$ cat src/rtl/param_shift_register_if.sv
// Bus bundle for param_shift_register: control, serial/parallel data in and
// register state, serial outs, shift count and frame-complete pulse out.
interface param_shift_register_if #(
  parameter int WIDTH = 8
);
  localparam int CW = $clog2(WIDTH + 1);

  logic             en;
  logic [2:0]       mode;
  logic             sin_r;
  logic             sin_l;
  logic [WIDTH-1:0] pin;
  logic [WIDTH-1:0] q;
  logic             sout_r;
  logic             sout_l;
  logic [CW-1:0]    count;
  logic             done;

  modport master (
    output en, mode, sin_r, sin_l, pin,
    input  q, sout_r, sout_l, count, done
  );

  modport slave (
    input  en, mode, sin_r, sin_l, pin,
    output q, sout_r, sout_l, count, done
  );
endinterface

$ cat src/rtl/param_shift_register.sv
// Universal shift register with shift counter and one-cycle frame-complete pulse.
// Define SHIFT_REG_SRA_EN to make mode 3'b111 an arithmetic shift right (else hold).
module param_shift_register #(
  parameter int               WIDTH     = 8,
  parameter logic [WIDTH-1:0] RESET_VAL = '0
) (
  input logic                    clk,
  input logic                    rst,
  param_shift_register_if.slave  bus
);
  localparam int CW = $clog2(WIDTH + 1);
  localparam logic [CW-1:0] CNT_FULL = CW'(WIDTH);
  localparam logic [CW-1:0] CNT_LAST = CW'(WIDTH - 1);

  logic [WIDTH-1:0] r_q;
  logic [CW-1:0]    r_count;
  logic             r_done;

  logic [WIDTH-1:0] w_next_q;
  logic             w_is_shift;
  logic             w_zero_cnt;

  always_comb begin
    w_next_q   = r_q;
    w_is_shift = 1'b0;
    w_zero_cnt = 1'b0;
    case (bus.mode)
      3'b001: begin
        w_next_q   = {bus.sin_r, r_q[WIDTH-1:1]};
        w_is_shift = 1'b1;
      end
      3'b010: begin
        w_next_q   = {r_q[WIDTH-2:0], bus.sin_l};
        w_is_shift = 1'b1;
      end
      3'b011: begin
        w_next_q   = {r_q[0], r_q[WIDTH-1:1]};
        w_is_shift = 1'b1;
      end
      3'b100: begin
        w_next_q   = {r_q[WIDTH-2:0], r_q[WIDTH-1]};
        w_is_shift = 1'b1;
      end
      3'b101: begin
        w_next_q   = bus.pin;
        w_zero_cnt = 1'b1;
      end
      3'b110: begin
        w_next_q   = '0;
        w_zero_cnt = 1'b1;
      end
`ifdef SHIFT_REG_SRA_EN
      3'b111: begin
        w_next_q   = {r_q[WIDTH-1], r_q[WIDTH-1:1]};
        w_is_shift = 1'b1;
      end
`endif
      default: ;
    endcase
  end

  // done is a strict one-cycle pulse, so it clears on every edge even with en=0.
  always_ff @(posedge clk or negedge rst) begin
    if (!rst) begin
      r_q     <= RESET_VAL;
      r_count <= '0;
      r_done  <= 1'b0;
    end else begin
      r_done <= 1'b0;
      if (bus.en) begin
        r_q <= w_next_q;
        if (w_zero_cnt) begin
          r_count <= '0;
        end else if (w_is_shift && (r_count != CNT_FULL)) begin
          r_count <= r_count + 1'b1;
          r_done  <= (r_count == CNT_LAST);
        end
      end
    end
  end

  assign bus.q      = r_q;
  assign bus.sout_r = r_q[0];
  assign bus.sout_l = r_q[WIDTH-1];
  assign bus.count  = r_count;
  assign bus.done   = r_done;
endmodule

$ cat src/flat_wrapper.sv
// flat-port wrapper written by rule: the top's interface ports become plain ports
module param_shift_register_flat 
#(
  parameter int               WIDTH     = 8,
  parameter logic [WIDTH-1:0] RESET_VAL = '0
)
  (clk, rst, bus_en, bus_mode, bus_sin_r, bus_sin_l, bus_pin, bus_q, bus_sout_r, bus_sout_l, bus_count, bus_done);
  param_shift_register_if #(.WIDTH(WIDTH)) bus_i ();
  input logic clk;
  input logic rst;
  input wire logic [$bits(bus_i.en)-1:0] bus_en;
  input wire logic [$bits(bus_i.mode)-1:0] bus_mode;
  input wire logic [$bits(bus_i.sin_r)-1:0] bus_sin_r;
  input wire logic [$bits(bus_i.sin_l)-1:0] bus_sin_l;
  input wire logic [$bits(bus_i.pin)-1:0] bus_pin;
  output wire logic [$bits(bus_i.q)-1:0] bus_q;
  output wire logic [$bits(bus_i.sout_r)-1:0] bus_sout_r;
  output wire logic [$bits(bus_i.sout_l)-1:0] bus_sout_l;
  output wire logic [$bits(bus_i.count)-1:0] bus_count;
  output wire logic [$bits(bus_i.done)-1:0] bus_done;
  assign bus_i.en = bus_en;
  assign bus_i.mode = bus_mode;
  assign bus_i.sin_r = bus_sin_r;
  assign bus_i.sin_l = bus_sin_l;
  assign bus_i.pin = bus_pin;
  assign bus_q = bus_i.q;
  assign bus_sout_r = bus_i.sout_r;
  assign bus_sout_l = bus_i.sout_l;
  assign bus_count = bus_i.count;
  assign bus_done = bus_i.done;
  param_shift_register #(.WIDTH(WIDTH), .RESET_VAL(RESET_VAL)) u_core (.clk(clk), .rst(rst), .bus(bus_i));
endmodule
$ cat config.mk
export PLATFORM = asap7
export DESIGN_NAME = param_shift_register_flat
export DESIGN_NICKNAME = d
export VERILOG_FILES = /design/src/rtl/param_shift_register_if.sv /design/src/rtl/param_shift_register.sv /design/src/flat_wrapper.sv
export SDC_FILE = /design/constraint.sdc
export NUM_CORES = 1
export LEC_CHECK = 0
export ABC_AREA = 1
export BUFFER_PORTS_ARGS = -buffer_cell BUFx2_ASAP7_75t_R
export CAP_MARGIN = 40
export CORE_UTILIZATION = 56
export CORNER = TC
export CTS_BUF_LIST = BUFx4_ASAP7_75t_R BUFx8_ASAP7_75t_R
export DETAILED_ROUTE_END_ITERATION = 16
export PLACE_DENSITY = 0.87
export SLEW_MARGIN = 20
export SYNTH_ARGS = -nofsm -noshare
export SYNTH_HDL_FRONTEND = slang
export SYNTH_SLANG_ARGS = --single-unit
$ cat constraint.sdc
# times in ps, capacitances in fF
create_clock -name clk -period 230 [get_ports clk]
set_clock_uncertainty 15 [all_clocks]
set_input_delay 0 -clock clk [delete_from_list [all_inputs] [get_ports clk]]
set_output_delay 0 -clock clk [all_outputs]
set_load 5 [all_outputs]
* Yosys cells after proc, flatten, opt, wreduce, memory -nomap -nowiden
Cells that the tools add are included.
** Storage, ports and cells
- Flip-flop bits (word level) :: 13
- Output and inout port bits :: 15
- Word-level logic and storage cells :: 27
- Memories kept :: 0
- RAM bits :: 0
- Memory bits (read-only) :: 0
- Latch bits :: 0
** Operators by class
- Bitwise gates (word level) :: 0
- Muxes and demuxes :: 8
- Reduce and logical (&&, ||, !) cells :: 7
- Multipliers :: 0
- Equality and inequality tests :: 8
- Shifts and indexed selects :: 0
- Divide/modulo/power cells :: 0
- $add $sub $neg :: 1
- $lt $le $gt $ge :: 0
** Operator list (number)
- $pmux W8 S6 :: 1
- $eq A3 B3 Y1 const B :: 3
- $mux W4 :: 2
- $eq A3 B2 Y1 const B :: 2
- $reduce_bool A6 Y1 :: 1
- $mux W1 :: 5
- $add A4 B1 Y4 const B :: 1
- $eq A4 B3 Y1 const B :: 1
- $ne A4 B4 Y1 const B :: 1
- $reduce_and A2 Y1 :: 2
- $reduce_or A4 Y1 :: 1
- $eq A3 B1 Y1 const B :: 1
- $reduce_bool A2 Y1 :: 1
- $reduce_or A2 Y1 :: 1
- $logic_and A1 B1 Y1 :: 1

* Depth between registers and ports, before layout
Gate-level depths: netlist of run 1.
- Depth after elaboration :: 7
- Gate-level depth with buffers :: 8
- Gate-level depth less buffers :: 7

* Least setup slack after synthesis of run 1
Ideal clock, no wire load.
- Path type :: register to register
- Start :: reg u_core.r_count[2] (netlist: u_core.bus.count[2])
- End :: reg u_core.r_count[0] (netlist: u_core.bus.count[0])
- Setup time :: 24.1 ps
- Buffers on the path :: 0
- Arrival :: 200.9 ps
- Setup slack :: -10.0 ps
- Required time :: 190.9 ps
- Cell stages (with the launch flop) :: 8
- Clock period less this slack :: 240.0 ps
- Cells stage by stage :: DFFASRHQNx1 INVx2 NOR2x1 NAND2x1 OAI21x1 AOI21x1 NAND2x1 NAND2x1
** Between the ends
- Word-level cells in the longest chain between the ends :: 4
** RTL lines
- start, declared :: line param_shift_register.sv:16 : logic [CW-1:0] r_count;
- start signal, assigned :: line param_shift_register.sv:75 : r_count <= r_count + 1'b1;
- $ne A4 B4 Y1 :: line param_shift_register.sv:74 : end else if (w_is_shift && (r_count != CNT_FULL)) begin
- $logic_and A1 B1 Y1 :: line param_shift_register.sv:74
- $reduce_bool A2 Y1 (no source line)
- $reduce_and A2 Y1 (no source line)
No other way between the ends.
A chain may end at the register's enable or synchronous reset.

* Worst setup path after layout of run 1
- Start :: reg u_core.r_count[2] (netlist: u_core.bus.count[2])
- End :: reg u_core.r_count[3] (netlist: u_core.bus.count[3])
** Between the ends
- Word-level cells in the longest chain between the ends :: 4
- Elaborated cells on any way between the ends :: 7
- Classes of those cells :: 1 x add/sub; 1 x eq/ne; 2 x mux; 3 x reduce/logical
** RTL lines
- parallel branches: the longest is 4 deep, another holds $add A4 B1 Y4
Parallel ways; which one is timed is not known. The select of a mux whose other input is x is not followed.

==> metrics.md, run 1 <==
| Metric | Value |
|---|---|
| Status | completed |
| Global-route wire length before repair | between 600 and 700 um |
| WL final | 371 um |
| Gpl congestion | between 0.4 and 0.5 |
| DP HPWL | 266 um |
| Worst Path Required | between 200 and 250 ps |
| Buf/Inv on CP | 1 |
| Crit path max fanout | 5 |
| Post-synth cell types | 22 |
| M4 WL post-DR | between 30 and 40 um |
| Cell Area, Synth | 16.5 um2 |
| Net Switching | 0.147 mW |
| Slowest CP cell | DFFASRHQNx1 |
| Yosys warns | 1 |
| Post-route DRC violation count | 0 |
| Switching part of the total | a little under half |
| WS Path Type | flip-flop to flip-flop |
| Non-Filler Instances | between 200 and 250 |
| Crit path largest cell delay | 67 ps |
| Vias in the first global route | ~1400 |
| Grt ovf | 0 |
| GRT Util Overall | 8.51% |
| Worst hold stages | 5 |
| Final Max Tran Viols | 0 |
| Kind of cell adding the most delay to the critical path | flip-flops |
| Layout Nets | approximately 230 |
| RSZ-0062 raised after global routing | yes |
| Most used cell, CP | NAND2x1 |
| Die H | ~7.4 um |
| Clock network power share | between 10% and 20% |
| Reg2reg end | u_core.bus.count[3] |
| Worst R2R Path Depth | 7 |
| H-tree Lvls | 1 |
| # fillers | between 100 and 150 |
| Layout cell share with drive strength beyond 1 | 41.2% |
| Most frequent cells in the layout | BUFx2, INVx1, NOR2x1 |
| Largest net degree at the start of global routing | 14 |
| Most common library cell in the layout ignoring fill and taps | BUFx2 |
| CTS max path bufs | 2 |
| Hold Crit Class | input pin to flip-flop |
| Leakage power | 15.9 nW |
| Power Internal | around 0.18 mW |
| Fin. Hold Viols | 0 |
| Top post-synthesis cells by area | DFFASRHQNx1, NOR2x1, NAND2x1 |
| Antenna Nets Post-Route | 0 |
| FF+latch count, synth | 13 |
| Yosys top cell by area | DFFASRHQNx1 |
| Crit-path cells | INVx2, NOR2x1, NAND2x1, OAI21x1, AOI21x1, NAND2x1, NAND2x1 |
| Hold_sp | bus_sin_r |
| Num rows | 19 |
| CTS Buf Count | 3 |
| Area share of the largest cell type after synthesis | between 20 and 30% |
| Diode count | 0 |
| I/O pin total | 31 |
| Max Cap Viol | 0 |
| PortBufs | 30 |
| Final min period | ~230 ps |
| Clock Latency Late Sink | between 40 and 50 ps |
| DR iter-0 viols | 8 |
| Core area | ~28 um2 |
| DR WL/cell | 1.49 um |
| CTS sink cnt | 13 |
| Comb pwr share | a little under three fifths |
| Seq/Total Area, Yosys | ~30% |
| Clk slew on worst S/H paths | 19 ps |
| Hold Path End | u_core.bus.q[7] |
| Relative slew slack | 69.6% |
| Placed Instances | between 200 and 250 |
| Slew @ Worst Pin | 97.2 ps |
| Worst VDD drop | ~8.1 mV |
| Fmax | about 4.4 GHz |
| Mapped Cells | around 140 |
| Setup crit end kind | flip-flop |
| Crit Reg-Reg Startpoint | u_core.bus.count[2] |
| M3 routed WL | 202 um |
| Detailed Routing Iterations Pass 1 | 2 |
| DIE WIDTH | ~7.4 um |
| Setup TNS | 0 ps |
| Multi-input logic area | ~9.5 um2 |
| Power density cells | approximately 14000 nW/um2 |
| CP arrival | 244 ps |
| Mean Syn Cell Area | between 0.1 and 0.15 um2 |
| Synthesis-to-finish area growth | 37.4% |
| Final setup vio count | 0 |
| CTS tree | done |
| Starting Density | about three fifths |
| Wl on M2 | between 100 and 150 um |
| Startpoint types | flip-flop |
| Routed vias | 1383 |
| R2R setup slack | roughly 4.1 ps |
| Root Driver | BUFx4 |
| Via-per-instance ratio | 5.55 |
| Final worst-path cycle share | just under 100% |
| Register area | 4.93 um2 |
| PostCTS Resize Cnt | 0 |
| Flop pwr share | 27.0% |
| DIE AREA | 55.2 um2 |
==> per-layer routing <==
metal | track usage, % | part of all wire (%)
M6 | 0 | 0
M7 | 0 | 0
M2 | 16.7 | 32
M4 | 2.10 | 8.6
M5 | 2.66 | 4.3
M3 | 19.5 | 54
==> logic make-up (layout without fill, tap and decap cells) <==
logic type / after synthesis / in the layout / share of synthesized area (%)
simple gates: 57 / 57 / 34.1
buf+inv: 34 / 97 / 12.4
other cells: 1 / 13 / 0.265
xor+xnor: 2 / 2 / 1.94
flops: 13 / 13 / 29.8
compound gates: 29 / 29 / 21.4
==> cell usage after synthesis <==
cell,n
XOR2x2,2
AO21x1,1
DFFASRHQNx1,13
INVx2,5
INVx3,1
TIEHIx1,1
OR3x1,1
NAND2x1,20
INVx1,22
OR4x1,1
NAND2x2,3
OAI21x1,8
NOR2x1,22
NOR2x2,3
NOR3x1,2
OA21x2,1
BUFx6f,4
AOI21x1,12
BUFx2,2
NAND3x1,2
AND2x2,3
OAI22x1,7
==> per-stage QoR <==
stage	util [%]	instance area [um2]	hold WS, ps	setup WS [ps]	power (mW)
finish	82.0	22.7	3.38	4.15	0.325
global placement	73.1	20.2	-7.60	14.7	0.255
detailed placement	73.1	20.2	-7.59	5.47	0.259
global route	82.0	22.7	4.30	-2.91	0.335
floorplan	-	17.1	-36.2	-9.75	0.216
CTS	81.4	22.5	1.82	7.38	0.320
==> layout make-up <==
type                    instances  area share (%)
clock buffers                   4            1.80
inverters                      28            5.84
multi-input cells              88            41.8
flip-flops and latches         13            21.7
well taps                      38            4.88
tie cells                      13            2.50
repair buffers                 65            21.4
==> worst reg2reg max path: stages (launching register included) <==
cell,delay [ps]
DFFASRHQNx1,67
INVx2,15
NOR2x1,12
NAND2x1,21
OAI21x1,17
AOI21x1,32
NAND2x1,18
NAND2x1,13
==> how the worst max path moves through the flow <==
stage	end	cells after the start	start	slack [ps]
final	u_core.bus.count[3]	7	u_core.bus.count[2]	4
after global placement	u_core.bus.count[0]	7	u_core.bus.count[2]	15
after detailed placement	u_core.bus.count[0]	7	u_core.bus.count[2]	5
after global routing	u_core.bus.count[0]	7	u_core.bus.count[2]	-3
after CTS	u_core.bus.count[3]	7	u_core.bus.count[2]	7
after floorplan	u_core.bus.count[0]	7	u_core.bus.count[2]	-10
==> timing repair <==
item | 4_1_cts | 5_1_grt
hold buffers | 26 | 0
endpoints found under the hold margin | 26 | 0
setup buffers | 0 | 2
endpoints found under the setup margin | 0 | 4
==> sequential cells by signal, indices dropped and copies added (netlist names) <==
name              cells
u_core.bus.count      4
u_core.bus.done       1
u_core.bus.q          8
==> power groups by stage <==
stage,clock network (mW),registers (mW),logic (mW)
after CTS,0.0535,0.0876,0.179
after detailed placement,0,0.0890,0.170
final,0.0549,0.0878,0.183
after global placement,0,0.0882,0.167
after global routing,0.0565,0.0887,0.190
after floorplan,0,0.0901,0.126
Power figures use the tool's default switching activity.
==> run 2: changes to the inputs <==
--- a/config.mk
+++ b/config.mk
@@ -8,6 +8,7 @@
 export ABC_AREA = 1
 export BUFFER_PORTS_ARGS = -buffer_cell BUFx2_ASAP7_75t_R
 export CAP_MARGIN = 40
+export CORE_ASPECT_RATIO = 1.4
 export CORE_UTILIZATION = 56
 export CORNER = TC
 export CTS_BUF_LIST = BUFx4_ASAP7_75t_R BUFx8_ASAP7_75t_R
==> run 2 against run 1 <==
- maximum frequency increased by 2.9%
- via count down 4.7%
- clock-buffer cell count unchanged
- design area is essentially flat
- global-route usage fell by 0.079 points
- wire length shrank 6.2%
- cell count is 2.0% higher
- non-clock buffer count shrank 3
- largest power group unchanged
- worst setup slack better by 6.4 ps
==> metrics.md, run 2 (same netlist as run 1, synthesis figures left out) <==
| Metric | Value |
|---|---|
| Most common library cell in the layout ignoring fill and taps | BUFx2 |
| Worst R2R Path Depth | 7 (unchanged) |
| R2R setup slack | 11 ps (+6 ps) |
| CTS Buf Count | 3 (unchanged) |
| Final setup vio count | 0 (unchanged) |
| CTS tree | done |
| Gpl congestion | 0.511 (+7.4%) |
| H-tree Lvls | 1 (unchanged) |
| WS Path Type | flip-flop to flip-flop |
| Flop pwr share | 27.4% (+0.4 points) |
| Largest net degree at the start of global routing | 14 (unchanged) |
| Reg2reg end | u_core.bus.count[2] |
| Worst VDD drop | 7.88 mV (-2.7%) |
| Switching part of the total | 45.0% (-0.25 points) |
| Wl on M2 | 102 um (-14%) |
| Layout Nets | 225 (-1.3%) |
| Clock network power share | 16.7% (-0.2 points) |
| Die H | 8.43 um (+13%) |
| M4 WL post-DR | 27 um (-16%) |
| Power density cells | 14000 nW/um2 (-2.0%) |
| M3 routed WL | 200 um (-0.99%) |
| Fin. Hold Viols | 0 (unchanged) |
| Grt ovf | 0 (unchanged) |
| Max FFs per register | 8 (unchanged) |
| GRT Util Overall | 8.43% (-0.079 points) |
| Startpoint types | flip-flop |
| Final min period | 219 ps (-6.38 ps) |
| Routed vias | 1318 (-4.7%) |
| Comb pwr share | 55.9% (-0.3 points) |
| Placed inst area | 20.5 um2 (+1.2%) |
| Synthesis-to-finish area growth | 37.3% (about the same) |
| WL final | 348 um (-6.2%) |
| Crit Reg-Reg Startpoint | u_core.bus.count[2] |
| Leakage power | 15.5 nW (-2.6%) |
| Setup TNS | 0 ps (unchanged) |
| RSZ-0062 raised after global routing | no |
| Post-route DRC violation count | 0 (unchanged) |
| Core area | 28.2 um2 (+1.7%) |
| Final worst-path cycle share | 95.4% (-2.8 points) |
| Vias in the first global route | 1438 (+4.7%) |
| Crit path max fanout | 5 (unchanged) |
| Num rows | 23 (+4) |
| Most frequent cells in the layout | BUFx2, INVx1, NOR2x1 |
| PortBufs | 30 (unchanged) |
| Status | completed |
| DIE WIDTH | 6.59 um (-11%) |
| Hold Crit Class | input pin to asynchronous set/reset pin |
| Final instance area | 22.7 um2 (about the same) |
| CTS sink cnt | 13 (unchanged) |
| Detailed Routing Iterations Pass 1 | 2 (unchanged) |
| DIE AREA | 55.6 um2 (+0.57%) |
| Layout cell share with drive strength beyond 1 | 40.4% (-0.85 points) |
| Hold_ws | 1.19 ps (-2.20 ps) |
| Antenna Nets Post-Route | 0 (unchanged) |
| CP arrival | 238 ps (-6 ps) |
| Power Internal | 0.175 mW (-1.7%) |
| Diode count | 0 (unchanged) |
| Setup crit end kind | flip-flop |
| Final Max Tran Viols | 0 (unchanged) |
| Critical path launch point | u_core.bus.count[2] |
| DR WL/cell | 1.37 um (-8.0%) |
| DP HPWL | 269 um (+0.94%) |
| Clock Latency Late Sink | 49 ps (about the same) |
| Net Switching | 0.144 mW (-2.6%) |
| I/O pin total | 31 (unchanged) |
| Slew @ Worst Pin | 99.2 ps (+2.00 ps) |
| Worst Path Required | 248 ps (about the same) |
| Via-per-instance ratio | 5.19 (-6.6%) |
| Max Cap Viol | 0 (unchanged) |
| DR iter-0 viols | 7 (-1) |
| Fmax | 4.56 GHz (+2.9%) |
| Worst setup endpoint | u_core.bus.count[2] |
| PostCTS Resize Cnt | 0 (unchanged) |
| Global-route wire length before repair | 595 um (-3.3%) |
| Root Driver | BUFx4 |
| CTS max path bufs | 2 (unchanged) |
| Starting Density | 58.7% (-0.99 points) |
| Clk slew on worst S/H paths | 18 ps (about the same) |
| Relative slew slack | 69.0% (-0.62 points) |
run 2: power groups by stage:
stage          sequential (mW)  combinational [mW]  clock [mW]
3_3_place_gp            0.0884               0.167           0
6_report                0.0874               0.178      0.0531
2_1_floorplan           0.0901               0.126           0
4_1_cts                 0.0874               0.179      0.0533
3_5_place_dp            0.0887               0.169           0
5_1_grt                 0.0882               0.186      0.0556
run 2: layer usage:
| metal | vias to the layer above | global-route usage, % | part of all wire [%] |
|---|---|---|---|
| M4 | 20 | 2.24 | 7.8 |
| M1 | 546 | - | - |
| M6 | 0 | 0 | 0 |
| M5 | 0 | 2.97 | 4.9 |
| M2 | 686 | 14.3 | 29 |
| M7 | - | 0 | 0 |
| M3 | 66 | 20.7 | 57 |
run 2: worst max-delay path: stages (launching register included):
cell	delay, ps
DFFASRHQNx1	65
INVx2	14
NOR2x1	12
NAND2x1	21
OAI21x1	16
AOI21x1	30
NAND2x1	17
NAND2x1	14
run 2: layout make-up:
cell class	instances	area, um2
inverter	28	1.33
clock buffer	4	0.408
tie	13	0.569
sequential	13	4.93
tap	46	1.34
fill	148	5.47
multi-input combinational	88	9.51
timing repair buffer	62	4.62
run 2: per-stage QoR:
step           std cells  util, %  setup WS (ps)  total power [mW]
3_3_place_gp         225     72.7           14.1             0.255
2_1_floorplan        148        -          -9.75             0.216
4_1_cts              254     80.6           8.33             0.320
3_5_place_dp         225     72.7           5.52             0.258
5_1_grt              254     80.6           1.67             0.329
6_report             254     80.6           10.5             0.319
run 2: worst min path at each step:
stage / depth (start not counted) / start / to
after floorplan: 0 / rst / u_core.bus.count[0]
after global placement: 1 / rst / u_core.bus.q[1]
after detailed placement: 1 / rst / u_core.bus.q[1]
after CTS: 5 / rst / u_core.bus.q[2]
after global routing: 5 / bus_sin_r / u_core.bus.q[7]
final: 5 / rst / u_core.bus.q[1]
run 2: timing repair:
action,CTS,global route
endpoints found under the hold margin,26,0
hold buffers,25,0
setup buffers,0,0
==> run 3: changes to the inputs <==
--- a/config.mk
+++ b/config.mk
@@ -5,15 +5,14 @@
 export SDC_FILE = /design/constraint.sdc
 export NUM_CORES = 1
 export LEC_CHECK = 0
-export ABC_AREA = 1
 export BUFFER_PORTS_ARGS = -buffer_cell BUFx2_ASAP7_75t_R
 export CAP_MARGIN = 40
 export CORE_ASPECT_RATIO = 1.4
-export CORE_UTILIZATION = 56
+export CORE_UTILIZATION = 54
 export CORNER = TC
 export CTS_BUF_LIST = BUFx4_ASAP7_75t_R BUFx8_ASAP7_75t_R
 export DETAILED_ROUTE_END_ITERATION = 16
-export PLACE_DENSITY = 0.87
+export PLACE_DENSITY = 0.86
 export SLEW_MARGIN = 20
 export SYNTH_ARGS = -nofsm -noshare
 export SYNTH_HDL_FRONTEND = slang
==> run 3 against run 2 <==
- maximum frequency up 2.4%
- sequential power up 8.0%
- wire length down 14%
- largest cell class unchanged
- synthesized area down 13%
- worst hold slack better by 2.1 ps
- largest power group unchanged
- synthesized cell count down 15%
==> metrics.md, run 3 <==
| Metric | Value |
|---|---|
| Status | completed |
| GRT Util Overall | 7.81% (-0.62 points) |
| Cell count along the critical path | 5 (-2) |
| Synthesis-to-finish area growth | 33.8% |
| Most common library cell in the layout ignoring fill and taps | BUFx2 |
| DR WL/cell | 1.39 um (+1.7%) |
| RSZ-0062 raised after global routing | no |
| I/O pin total | 31 (unchanged) |
| Setup TNS | 0 ps (unchanged) |
| Power density cells | 14400 nW/um2 (+2.3%) |
| Cell Area, Synth | 14.4 um2 (-13%) |
| Fmax | 4.67 GHz (+2.4%) |
| Slowest CP cell | DFFASRHQNx1 |
| Final worst-path cycle share | 93.1% (-2.3 points) |
| Max FFs per register | 8 (unchanged) |
| Final setup vio count | 0 (unchanged) |
| WL final | 301 um (-14%) |
| H-tree Lvls | 1 (unchanged) |
| Core area | 25.7 um2 (-8.9%) |
| Asr flop ratio synth | 100% (unchanged) |
| Root Driver | BUFx4 |
| Clock Latency Late Sink | 49 ps (about the same) |
| Utilization after layout | 75.3% (-5.3 points) |
| Final instance area | 19.3 um2 (-15%) |
| Hold Crit Class | input pin to flip-flop |
| Post-synth top cells | INVx1, DFFASRHQNx1, AND3x1 |
| Clk slew on worst S/H paths | 17 ps (about the same) |
| Global-route wire length before repair | 528 um (-11%) |
| Mean Syn Cell Area | 0.124 um2 (+2.4%) |
| Fin. Hold Viols | 0 (unchanged) |
| Final min period | 214 ps (-5.23 ps) |
| Setup crit end kind | flip-flop |
| Max Cap Viol | 0 (unchanged) |
| Worst hold stages | 5 |
| Post-route DRC violation count | 0 (unchanged) |
| Leakage power | 13.0 nW (-16%) |
| Post-synth cell types | 28 (+27%) |
| Worst Path Required | 249 ps (about the same) |
| Mapped Cells | 116 (-15%) |
| DIE WIDTH | 6.37 um (-3.4%) |
| DR iter-0 viols | 48 (+41) |
| CTS max path bufs | 2 (unchanged) |
| PortBufs | 30 (unchanged) |
| CTS tree | done |
| FF+latch count, synth | 13 (unchanged) |
| DIE AREA | 51.7 um2 (-7.0%) |
| Crit-path cells | INVx1, OR3x1, AO31x2, AO32x1, BUFx2 |
| Yosys warns | 1 (unchanged) |
| CTS Buf Count | 3 (unchanged) |
| Count leader, synth | INVx1 |
| PostCTS Resize Cnt | 0 (unchanged) |
| Num rows | 22 (-4.3%) |
| Detailed Routing Iterations Pass 1 | 4 (+2) |
| Slew @ Worst Pin | 58.2 ps (-41.0 ps) |
| Worst R2R Path Depth | 5 (-2) |
| Layout Nets | 189 (-16%) |
| WS Path Type | flip-flop to flip-flop |
| Layout cell share with drive strength beyond 1 | 44.2% (+3.8 points) |
| Die H | 8.12 um (-3.7%) |
| Grt ovf | 0 (unchanged) |
| Final Max Tran Viols | 0 (unchanged) |
| Antenna Nets Post-Route | 0 (unchanged) |
| Area share of the largest cell type after synthesis | 34.1% (+4.3 points) |
| Most frequent cells in the layout | BUFx2, INVx1, DFFASRHQNx1, TIEHIx1, AND3x1 |
| CP arrival | 233 ps (-4 ps) |
| Hold_ws | 3.26 ps (+2.08 ps) |
| Placed inst area | 17.8 um2 (-13%) |
| Largest net degree at the start of global routing | 14 (unchanged) |
| R2R setup slack | 16 ps (+5 ps) |
| Crit path largest cell delay | 72 ps (+6 ps) |
| Relative slew slack | 81.8% (+13 points) |
| CTS sink cnt | 13 (unchanged) |
| DP HPWL | 231 um (-14%) |
| Vias in the first global route | 1206 (-16%) |
| Yosys top cell by area | DFFASRHQNx1 |
| Top post-synthesis cells by area | DFFASRHQNx1, INVx1, AND3x1 |
| Seq/Total Area, Yosys | 34.1% (+4.3 points) |
| Synth Flop Type | DFFASRHQNx1 |
| Starting Density | 56.2% (-2.4 points) |
| Routed vias | 1263 (-4.2%) |
| Kind of cell adding the most delay to the critical path | flip-flops |
| Buf/Inv on CP | 2 (+1) |
| Gpl congestion | 0.477 (-6.6%) |
| Startpoint types | flip-flop |
| Worst VDD drop | 6.68 mV (-15%) |
| Diode count | 0 (unchanged) |
| Via-per-instance ratio | 5.85 (+13%) |
| Crit path max fanout | 3 (-2) |
==> run 3: area by class of cell <==
cell class / count / area [um2]
sequential: 13 / 4.93
tap: 44 / 1.28
inverter: 22 / 0.962
timing repair buffer: 49 / 3.63
multi-input combinational: 71 / 7.54
clock buffer: 4 / 0.408
fill: 155 / 6.34
tie: 13 / 0.569
==> run 3: worst min-delay path, cell delays in order <==
cell	delay, ps
BUFx2	15
AND3x1	17
OAI21x1	11
AND4x1	29
AOI21x1	9
==> run 3: timing repair <==
action / in CTS / in global routing
endpoints found under the setup margin: 0 / 0
hold buffers: 15 / 0
endpoints found under the hold margin: 19 / 0
setup buffers: 0 / 0
==> run 3: power breakdown <==
part	internal (mW)	switching, mW
registers	0.0762	0.0183
logic	0.0569	0.0734
clock network	0.0311	0.0214
total	0.164	0.113
==> run 3: cell families after synthesis <==
kind of cell	count (synthesis)	share of synthesized area (%)
other	1	0.303
AO/OA/AOI/OAI	33	26.7
XOR/XNOR	2	2.22
flip-flops	13	34.1
buffers and inverters	31	13.3
AND/OR/NAND/NOR	36	23.3
==> run 3: layer usage <==
layer | GRT usage, % | wire length (um) | vias up
M7 | 0 | 0 | -
M3 | 15.5 | 149 | 85
M1 | - | - | 498
M5 | 4.67 | 18 | 0
M2 | 16.3 | 103 | 665
M4 | 1.77 | 29 | 15
M6 | 0 | 0 | 0
==> run 3: worst paths after layout <==
| check | start | endpoint |
|---|---|---|
| max | u_core.bus.q[0] | u_core.bus.q[7] |
| min | bus_pin[6] | u_core.bus.q[6] |
| max reg2reg | u_core.bus.q[0] | u_core.bus.q[7] |
| min reg2reg | u_core.bus.q[0] | u_core.bus.q[0] |
| max in group asynchronous | rst | u_core.bus.count[2] |
| min in group asynchronous | rst | u_core.bus.q[2] |
==> run 3: metrics by stage <==
| stage | setup slack, ps | total power, mW | cells |
|---|---|---|---|
| 5_1_grt | 9.89 | 0.287 | 216 |
| 3_5_place_dp | 24.9 | 0.221 | 197 |
| 3_3_place_gp | 28.9 | 0.219 | 197 |
| 2_1_floorplan | 23.3 | 0.191 | 128 |
| 4_1_cts | 17.4 | 0.278 | 216 |
| 6_report | 15.8 | 0.277 | 216 |
